## src/rtl/sum_acc_pkg.sv

```systemverilog
// sum_acc_pkg: shared state type, default sizes and counter-width helper for sum_accumulator
package sum_acc_pkg;
  typedef enum logic {ST_ACCUM, ST_HOLD} state_t;
  localparam int SUM_IN_W  = 5;
  localparam int SUM_ACC_W = 8;
  localparam int SUM_COUNT = 4;
  function automatic int acc_cnt_w(input int count);
    return (count <= 2) ? 1 : $clog2(count);
  endfunction
endpackage

```

## src/rtl/sum_accumulator.sv

```systemverilog
// sum_accumulator: sums COUNT accepted adder results and presents the total with a sticky overflow flag
module sum_accumulator
  import sum_acc_pkg::*;
#(
  parameter int IN_W  = SUM_IN_W,
  parameter int ACC_W = SUM_ACC_W,
  parameter int COUNT = SUM_COUNT
) (
  input  logic             clk,
  input  logic             rst,
  input  logic             clear,
  input  logic             in_valid,
  output logic             in_ready,
  input  logic [IN_W-1:0]  in_sum,
  output logic             out_valid,
  input  logic             out_ready,
  output logic [ACC_W-1:0] out_acc,
  output logic             out_ovf
);
  localparam int CW = acc_cnt_w(COUNT);
  localparam int SW = ACC_W + 1;
  localparam logic [CW-1:0] LAST = CW'(COUNT - 1);
  state_t state_q, state_d;
  logic [ACC_W-1:0] acc_q, acc_d;
  logic [CW-1:0] cnt_q, cnt_d;
  logic ovf_q, ovf_d, rdy_q;
  logic [ACC_W:0] sum;
  logic last;
  assign sum       = {1'b0, acc_q} + SW'(in_sum);
  assign last      = cnt_q == LAST;
  assign in_ready  = rdy_q & (state_q == ST_ACCUM) & ~clear;
  assign out_valid = state_q == ST_HOLD;
  assign out_acc   = acc_q;
  assign out_ovf   = ovf_q;
  // next state: clear beats the output transfer, which beats an input accept
  always_comb begin
    state_d = state_q;
    acc_d   = acc_q;
    cnt_d   = cnt_q;
    ovf_d   = ovf_q;
    if (clear) begin
      state_d = ST_ACCUM;
      acc_d   = '0;
      cnt_d   = '0;
      ovf_d   = 1'b0;
    end else if (out_valid && out_ready) begin
      state_d = ST_ACCUM;
      acc_d   = '0;
      ovf_d   = 1'b0;
    end else if (in_valid && in_ready) begin
      acc_d   = sum[ACC_W-1:0];
      ovf_d   = ovf_q | sum[ACC_W];
      cnt_d   = last ? '0 : cnt_q + 1'b1;
      state_d = last ? ST_HOLD : ST_ACCUM;
    end
  end
  // state registers; rdy_q holds off in_ready until the first clock after reset
  always_ff @(posedge clk or posedge rst) begin
    if (rst) begin
      state_q <= ST_ACCUM;
      acc_q   <= '0;
      cnt_q   <= '0;
      ovf_q   <= 1'b0;
      rdy_q   <= 1'b0;
    end else begin
      state_q <= state_d;
      acc_q   <= acc_d;
      cnt_q   <= cnt_d;
      ovf_q   <= ovf_d;
      rdy_q   <= 1'b1;
    end
  end
endmodule

```

## config.mk

```make
export PLATFORM = asap7
export DESIGN_NAME = sum_accumulator
export DESIGN_NICKNAME = d
export VERILOG_FILES = /design/src/rtl/sum_acc_pkg.sv /design/src/rtl/sum_accumulator.sv
export SDC_FILE = /design/constraint.sdc
export NUM_CORES = 1
export LEC_CHECK = 0
export ABC_AREA = 1
export CAP_MARGIN = 20
export CORE_UTILIZATION = 65
export CORNER = WC
export CTS_CLUSTER_DIAMETER = 20
export DETAILED_ROUTE_END_ITERATION = 7
export DONT_BUFFER_PORTS = 1
export PLACE_DENSITY = 0.84
export RECOVER_POWER = 100
export SYNTH_ARGS = -nofsm -noshare
export SYNTH_HDL_FRONTEND = slang
export SYNTH_SLANG_ARGS = --single-unit
```

## constraint.sdc

```tcl
# times in ps, capacitances in fF
create_clock -name clk -period 900 [get_ports clk]
set_input_delay 225 -clock clk [delete_from_list [all_inputs] [get_ports clk]]
set_output_delay 225 -clock clk [all_outputs]
set_load 2 [all_outputs]
```

==> flow_summary.json, run 1 <==
{
  "outcome": "complete, no violations",
  "cp-end-kind": "primary output",
  "fmax_mhz": 1910,
  "globalRouteOverflowTotal": 0,
  "tritoncts": "done",
  "worstPathMaxFanout": 4,
  "postCtsResizedCells": 0,
  "cts_made_buffers": 3,
  "die_w_um": 6.59,
  "grt_first_pass_wirelength_um": 370,
  "layout.nets": 131,
  "sw_frac_of_total_pct": 36.1,
  "drt_iter0_drc": 25,
  "antennaDiodeCount": 0,
  "finalPower_uw": 23.7,
  "critPathSlowestCell": "AND3x1",
  "p_int_uw": 15.0,
  "p_leak_nw": 137,
  "vias_per_cell": 5.84,
  "num_io_pins": 21,
  "p_seq_share_pct": 39.2,
  "dp_hpwl_um": 177,
  "route.detailed.wl_per_inst_um": 1.40,
  "syn_area_per_cell_um2": 0.129,
  "critical_path_buf_inv_count": 1,
  "grt_max_degree": 14,
  "drc": 0,
  "final_antenna_net_count": 0,
  "period_needed_ps": 523,
  "cts_max_path_buffers": 2,
  "p_comb_share_pct": 28.5,
  "grt_pass1_vias": 833,
  "yosys.area.top_type": "DFFASRHQNx1",
  "cts.sinks": 13,
  "clkPwrFrac_pct": 32.2,
  "slew_headroom_pct": 47.4,
  "htreeDepth": 1,
  "skew_ps": 4.45,
  "dieArea_um2": 43.4,
  "synthesis.area_um2": 13.7,
  "cts-root-buf": "BUFx2",
  "path_cells": "INVx1 > AND3x1",
  "track_usage_pct": 6.99,
  "hold_ws_ps": 102,
  "initial_core_util_pct": 69.8,
  "core_um2": 19.6,
  "syn_inst": 106,
  "die_y_um": 6.59,
  "ys_seq_area_share_pct": 36.0,
  "areaGrowthSynthToFinish_pct": 9.92,
  "ys_warn_count": 1,
  "synth.distinct_cells": 27,
  "final-setup-viol-count": 0,
  "worstSetupPathType": "in2out",
  "hold_viol": 0,
  "insertion_delay_ps": 61,
  "synthTopCellsByArea": "DFFASRHQNx1 36%, OAI21x1 7.7%, INVx1 5.8%, NAND2x1 5.8%, NOR2x1 5.1%",
  "hold_class": "reg2reg",
  "cp_top_family": "simple AND/OR/NAND/NOR gates",
  "dr.pass1.iters": 2,
  "required_ps": 675,
  "drive_gt1_share_pct": 17.5,
  "startpoint_type": "input port",
  "postCtsSetupBuffers": 0,
  "cp.arrival_ps": 298,
  "ys_ff_latch": 13,
  "switching_power_uw": 8.56,
  "worstMarginPinSlew_ps": 168,
  "place_congestion": 0.501,
  "routed_wl_um": 213,
  "peakVddDrop_v": 0.000664,
  "rsz0062_at_grt": "no",
  "cap_violations": 0,
  "numPortBuffers": 0,
  "setup_tns_ps": 0,
  "slowest_delay_ps": 53,
  "routed-via-count": 888,
  "synth.top_cell.area_share_pct": 36.0,
  "path_clk_slew_ps": 36,
  "period_share_pct": 58.1,
  "cts_hold_buf": 0,
  "powerDensity_mw_per_mm2": 1580,
  "fin_util_pct": 76.7,
  "drv_slew": 0,
  "rows": 16
}
-- power groups by stage --
stage | logic (mW) | registers [mW] | clock network, mW
finish | 0.00677 | 0.00931 | 0.00766
global route | 0.00714 | 0.00934 | 0.00830
CTS | 0.00687 | 0.00934 | 0.00786
detailed placement | 0.00685 | 0.00959 | 0
global placement | 0.00677 | 0.00957 | 0
floorplan | 0.00655 | 0.00953 | 0
-- through the flow --
step                      cell area (um^2)  std cells  worst slack (ps)
after floorplan                       14.2        119               395
final                                 15.0        152               377
after CTS                             15.2        152               391
after global placement                14.9        148               371
after global routing                  15.0        152               373
after detailed placement              14.9        148               362
-- final timing paths --
check                           start          to  slack (ps)  cells past startpoint
max                             clear    in_ready         377                      2
min                        out_acc[4]  out_acc[4]         102                      1
max reg2reg                     rdy_q  out_acc[6]         475                      7
min reg2reg                out_acc[4]  out_acc[4]         102                      1
max in group asynchronous         rst  out_acc[5]         689                      1
min in group asynchronous         rst  out_acc[7]         173                      1
-- cell type report --
class / count / area, um^2
Tie cell: 14 / 0.612
Inverter: 24 / 1.05
Tap cell: 32 / 0.933
Clock buffer: 4 / 0.292
Sequential cell: 13 / 4.93
Multi-Input combinational cell: 65 / 7.22
Fill cell: 93 / 4.56
-- state kept, by name, indices dropped and copies added (netlist names) --
register / count
out_acc: 8
cnt_q: 2
out_ovf: 1
out_valid: 1
rdy_q: 1
-- cells by family (layout without fill, tap and decap cells) --
family	count (synthesis)	count (layout)	synth area share, %
AND/OR/NAND/NOR	31	31	22.6
AO/OA/AOI/OAI	26	26	21.6
other	1	14	0.320
adder cells (fa/ha/maj)	2	2	1.92
XOR/XNOR	6	6	7.04
buffers and inverters	27	28	10.4
flip-flops	13	13	36.0
-- routing by layer --
metal	track usage (%)	routed length [um]	vias up
M1	-	-	345
M2	14.7	69	460
M3	13.4	101	67
M4	2.67	28	16
M5	3.65	14	0
M6	0	0	0
M7	0	0	-
-- placed cells by master, fill, tap and decap left out, types with 2 or more instances in the layout --
cell type and count:
AOI21x1 5, MAJx2 2, NOR2x1 9, AND2x2 3, AND2x4 2, AND3x1 3, INVx1 24, OAI21x1 9
DFFASRHQNx1 13, XOR2x2 3, NOR2x2 2, BUFx2 4, TIEHIx1 14, AO22x1 2, AO21x1 5, XNOR2x2 3
NAND2x1 9
-- cell usage after synthesis --
master       number
INVx1            18
DFFASRHQNx1      13
NAND2x1           9
OAI21x1           9
NOR2x1            8
INVx2             6
AO21x1            5
AOI21x1           5
AND2x2            3
AND3x1            3
NOR2x2            3
XNOR2x2           3
XOR2x2            3
AND2x4            2
AO22x1            2
BUFx2             2
MAJx2             2
AND4x1            1
AO32x1            1
AOI22x1           1
BUFx6f            1
NOR3x1            1
OA211x2           1
OA21x2            1
OAI22x1           1
OR3x1             1
TIEHIx1           1
Power figures use the tool's default switching activity.
==> run 2: changes to the inputs <==
CORE_UTILIZATION = 55   (was 65)
PLACE_DENSITY = 0.76   (was 0.84)
clock period = 421 ps   (was 900 ps; I/O delays follow)
==> run 2 against run 1 <==
  * Clock-buffer cell count unchanged
  * Sequential cell count unchanged
  * Sequential share of layout area decreased by 1.1 points
  * Register-to-register slack got worse by 430 ps
  * Sequential power increased by 110%
  * Critical path depth increased by 5
  * Non-clock buffer count increased by 3
  * Via count increased by 2.0%
  * Critical path type is now reg2reg
==> flow_summary.json, run 2 (synthesized netlist as in run 1, its figures left out) <==
{
  "path_cells": "INVx1 > NOR2x1 > AOI21x1 > AND2x4 > OAI21x1 > AND2x4 > NOR2x2",
  "skew_ps": 5.21,
  "place_congestion": 0.492,
  "rows": 18,
  "cts_max_path_buffers": 2,
  "vias_per_cell": 5.70,
  "worstMarginPinSlew_ps": 172,
  "cp-end-kind": "flop",
  "dr.pass1.iters": 2,
  "final_antenna_net_count": 0,
  "crit_top_cell": "AND2x4",
  "die_y_um": 6.99,
  "worstSetupPathType": "reg2reg",
  "drive_gt1_share_pct": 21.1,
  "hold_class": "in2reg",
  "largest_register_ffs": 8,
  "dp_hpwl_um": 189,
  "worstPathMaxFanout": 4,
  "die_w_um": 6.99,
  "cp_top_family": "simple AND/OR/NAND/NOR gates",
  "period_share_pct": 89.7,
  "required_ps": 455,
  "startpoint_type": "flop",
  "slowest_delay_ps": 112,
  "rsz0062_at_grt": "no",
  "placed_cell_area_um2": 15.2,
  "htreeDepth": 1,
  "peakVddDrop_v": 0.00213,
  "antennaDiodeCount": 0,
  "powerDensity_mw_per_mm2": 3700,
  "period_needed_ps": 377,
  "routed_wl_um": 224,
  "routed-via-count": 906,
  "track_usage_pct": 6.02,
  "initial_core_util_pct": 57.3,
  "cts_hold_buf": 0,
  "cp.arrival_ps": 412,
  "tritoncts": "done",
  "cts_made_buffers": 3,
  "setup_tns_ps": 0,
  "p_leak_nw": 146,
  "hold_ws_ps": 46.8,
  "numPortBuffers": 0,
  "cts-root-buf": "BUFx2",
  "grt_max_degree": 14,
  "r2r_cells": 7,
  "areaGrowthSynthToFinish_pct": 13.9,
  "hold_viol": 0,
  "insertion_delay_ps": 61,
  "outcome": "complete, no violations",
  "dieArea_um2": 48.8,
  "layout.nets": 134,
  "cap_violations": 0,
  "drc": 0,
  "core_um2": 23.9,
  "postCtsResizedCells": 0,
  "num_io_pins": 21,
  "worst-path-stages": 7,
  "finalPower_uw": 57.6,
  "grt_first_pass_wirelength_um": 387,
  "slew_headroom_pct": 46.2,
  "critical_path_buf_inv_count": 1,
  "final_common_cell": "INVx1",
  "postCtsSetupBuffers": 0,
  "drv_slew": 0,
  "critPathSlowestCell": "DFFASRHQNx1",
  "globalRouteOverflowTotal": 0,
  "mostFrequentLayoutCells": "23 x INVx1, 14 x TIEHIx1, 13 x DFFASRHQNx1",
  "route.detailed.wl_per_inst_um": 1.41,
  "worstHoldPathCells": 2,
  "fmax_mhz": 2650,
  "grt_pass1_vias": 872,
  "fin_area_um2": 15.6,
  "final-setup-viol-count": 0,
  "path_clk_slew_ps": 40,
  "drt_iter0_drc": 14,
  "cts.sinks": 13
}
[run 2: stage by stage]
stage	cells	util, %	setup WS, ps
2_1_floorplan	119	-	65.5
6_report	159	65.2	43.6
4_1_cts	159	65.5	58.3
3_3_place_gp	155	63.7	62.1
3_5_place_dp	155	63.7	57.1
5_1_grt	159	65.2	25.0
[run 2: path summary, 6_finish.rpt]
kind / endpoint / slack (ps) / from
max reg2reg: out_acc[6] / 44 / out_acc[2]
min reg2reg: out_acc[4] / 100 / out_acc[4]
min in group asynchronous: cnt_q[0] / 52 / rst
min: cnt_q[1] / 47 / clear
max in group asynchronous: out_acc[3] / 328 / rst
max: out_acc[6] / 44 / out_acc[2]
[run 2: routing by layer]
metal	vias up	wire length, um	track usage [%]
M7	-	0	0
M6	0	0	0
M5	0	14	2.41
M4	17	20	2.19
M3	48	115	12.7
M2	490	74	12.1
M1	351	-	-
[run 2: layout make-up]
cell class	instances	area, um^2
fillers	152	8.31
multi-input cells	65	7.28
flip-flops and latches	13	4.93
inverters	24	1.06
well taps	36	1.05
tie cells	14	0.612
clock buffers	4	0.423
repair buffers	3	0.219
[run 2: power by group]
part | switching (mW) | internal (mW) | total, mW
registers | 0.000995 | 0.0188 | 0.0198
clock network | 0.00945 | 0.0135 | 0.0229
logic | 0.00863 | 0.00616 | 0.0149
total | 0.0191 | 0.0384 | 0.0576
==> run 3: changes to the inputs <==
CORE_UTILIZATION = 58   (was 55)
CTS_BUF_LIST = BUFx4_ASAP7_75t_R   (was unset)
PLACE_DENSITY = 0.79   (was 0.76)
==> run 3 against run 2 <==
  * Non-clock buffer count unchanged
  * Critical endpoint is now out_acc[5]
  * Clock power decreased by 3%
  * Sequential share of layout area increased by 0.15 points
  * Largest power group unchanged
  * Via count decreased by 1.9%
  * Critical path depth unchanged
  * Sequential cell count unchanged
  * Worst hold slack got worse by 6.1 ps
  * Clock skew decreased by 2.5 ps
  * Global-route usage increased by 0.13 points
  * Design area decreased by 0.47%
==> flow_summary.json, run 3 (synthesized netlist as in run 1, its figures left out) <==
{
  "min_from": "clear",
  "track_usage_pct": 6.15,
  "dieArea_um2": 47.0,
  "fillers": 124,
  "fmax_mhz": 2680,
  "die_w_um": 6.86,
  "grt_first_pass_wirelength_um": 373,
  "vias_per_cell": 5.66,
  "postCtsSetupBuffers": 0,
  "startpoint_type": "flop",
  "layout.nets": 134,
  "cts_max_path_buffers": 2,
  "postCtsResizedCells": 0,
  "final_cell_count_no_fill": 157,
  "drv_slew": 0,
  "cts-root-buf": "BUFx4",
  "drive_gt1_share_pct": 21.1,
  "largest_register_ffs": 8,
  "htreeDepth": 1,
  "insertion_delay_ps": 69,
  "period_needed_ps": 373,
  "initial_core_util_pct": 62.0,
  "routed_wl_um": 213,
  "grt_max_degree": 14,
  "num_io_pins": 21,
  "rsz0062_at_grt": "no",
  "dp_hpwl_um": 180,
  "numPortBuffers": 0,
  "wl_m4_um": 22,
  "drt_iter0_drc": 46,
  "cp.arrival_ps": 416,
  "routed-via-count": 889,
  "final_antenna_net_count": 0,
  "areaGrowthSynthToFinish_pct": 13.3,
  "skew_ps": 2.67,
  "final_common_cell": "INVx1",
  "fin_area_um2": 15.5,
  "powerDensity_mw_per_mm2": 3680,
  "required_ps": 464,
  "hold_viol": 0,
  "dr.pass1.iters": 2,
  "placed_cell_area_um2": 15.2,
  "core_um2": 22.1,
  "route.detailed.wl_per_inst_um": 1.36,
  "setup_tns_ps": 0,
  "p_leak_nw": 146,
  "m2_length_um": 75,
  "path_clk_slew_ps": 25,
  "cts.sinks": 13,
  "cts_hold_buf": 0,
  "worstPathMaxFanout": 4,
  "die_y_um": 6.86,
  "dp_cells": 153,
  "worstMarginPinSlew_ps": 174,
  "rr_startpoint": "out_acc[2]",
  "cp-end-kind": "flop",
  "cap_violations": 0,
  "globalRouteOverflowTotal": 0,
  "peakVddDrop_v": 0.00182,
  "tritoncts": "done",
  "hold_ws_ps": 40.8,
  "slew_headroom_pct": 45.7,
  "hold_class": "in2reg",
  "grt_pass1_vias": 868,
  "finalPower_uw": 57.0,
  "place_congestion": 0.494,
  "outcome": "complete, no violations",
  "drc": 0,
  "rows": 17,
  "final-setup-viol-count": 0,
  "period_share_pct": 88.6,
  "worstSetupPathType": "reg2reg",
  "antennaDiodeCount": 0,
  "mostFrequentLayoutCells": "23 x INVx1, 14 x TIEHIx1, 13 x DFFASRHQNx1",
  "cts_made_buffers": 3,
  "wl_m3_um": 98,
  "crit_start": "out_acc[2]"
}
[run 3: changes by cell type in the layout (fill, tap and decap cells not counted)]
| cell | before | now |
|---|---|---|
| BUFx4 | 0 | 4 |
| BUFx2 | 6 | 3 |
| BUFx10 | 1 | 0 |
[run 3: stage by stage]
stage               util, %  setup WS [ps]
floorplan                 -           65.5
global placement       68.7           62.3
detailed placement     68.7           58.4
CTS                    70.6           64.2
global route           70.3           32.0
finish                 70.3           48.2
[run 3: power breakdown]
group	internal [mW]	switching (mW)	total, mW
combinational	0.00616	0.00851	0.0148
clock	0.0133	0.00906	0.0223
sequential	0.0189	0.00101	0.0199
[run 3: worst paths after layout]
path	endpoint	slack, ps	cells past startpoint
max	out_acc[5]	48	7
min	cnt_q[1]	41	2
max reg2reg	out_acc[5]	48	7
min reg2reg	out_acc[4]	104	1
max in group asynchronous	out_acc[6]	337	1
min in group asynchronous	cnt_q[1]	51	1
[run 3: critical path, stage by stage, from the launching register on]
cell and delay [ps]:
DFFASRHQNx1 108, INVx1 54, NOR2x1 32, AOI21x1 41, AND2x4 41, OAI21x1 18, AND2x2 34, NOR2x1 17
[run 3: layout make-up]
type	count	area [um^2]	share of cell area, %
tie	14	0.612	3.95
timing repair buffer	3	0.219	1.41
clock buffer	4	0.408	2.63
tap	34	0.991	6.40
multi-input combinational	65	7.28	46.9
sequential	13	4.93	31.8
inverter	24	1.06	6.87
[run 3: layer usage]
metal,GRT usage (%),vias to the layer above,part of all wire (%)
M5,3.68,0,8.0
M7,0,-,0
M1,-,351,-
M4,2.74,20,10
M3,11.7,51,46
M2,12.2,467,35
M6,0,0,0
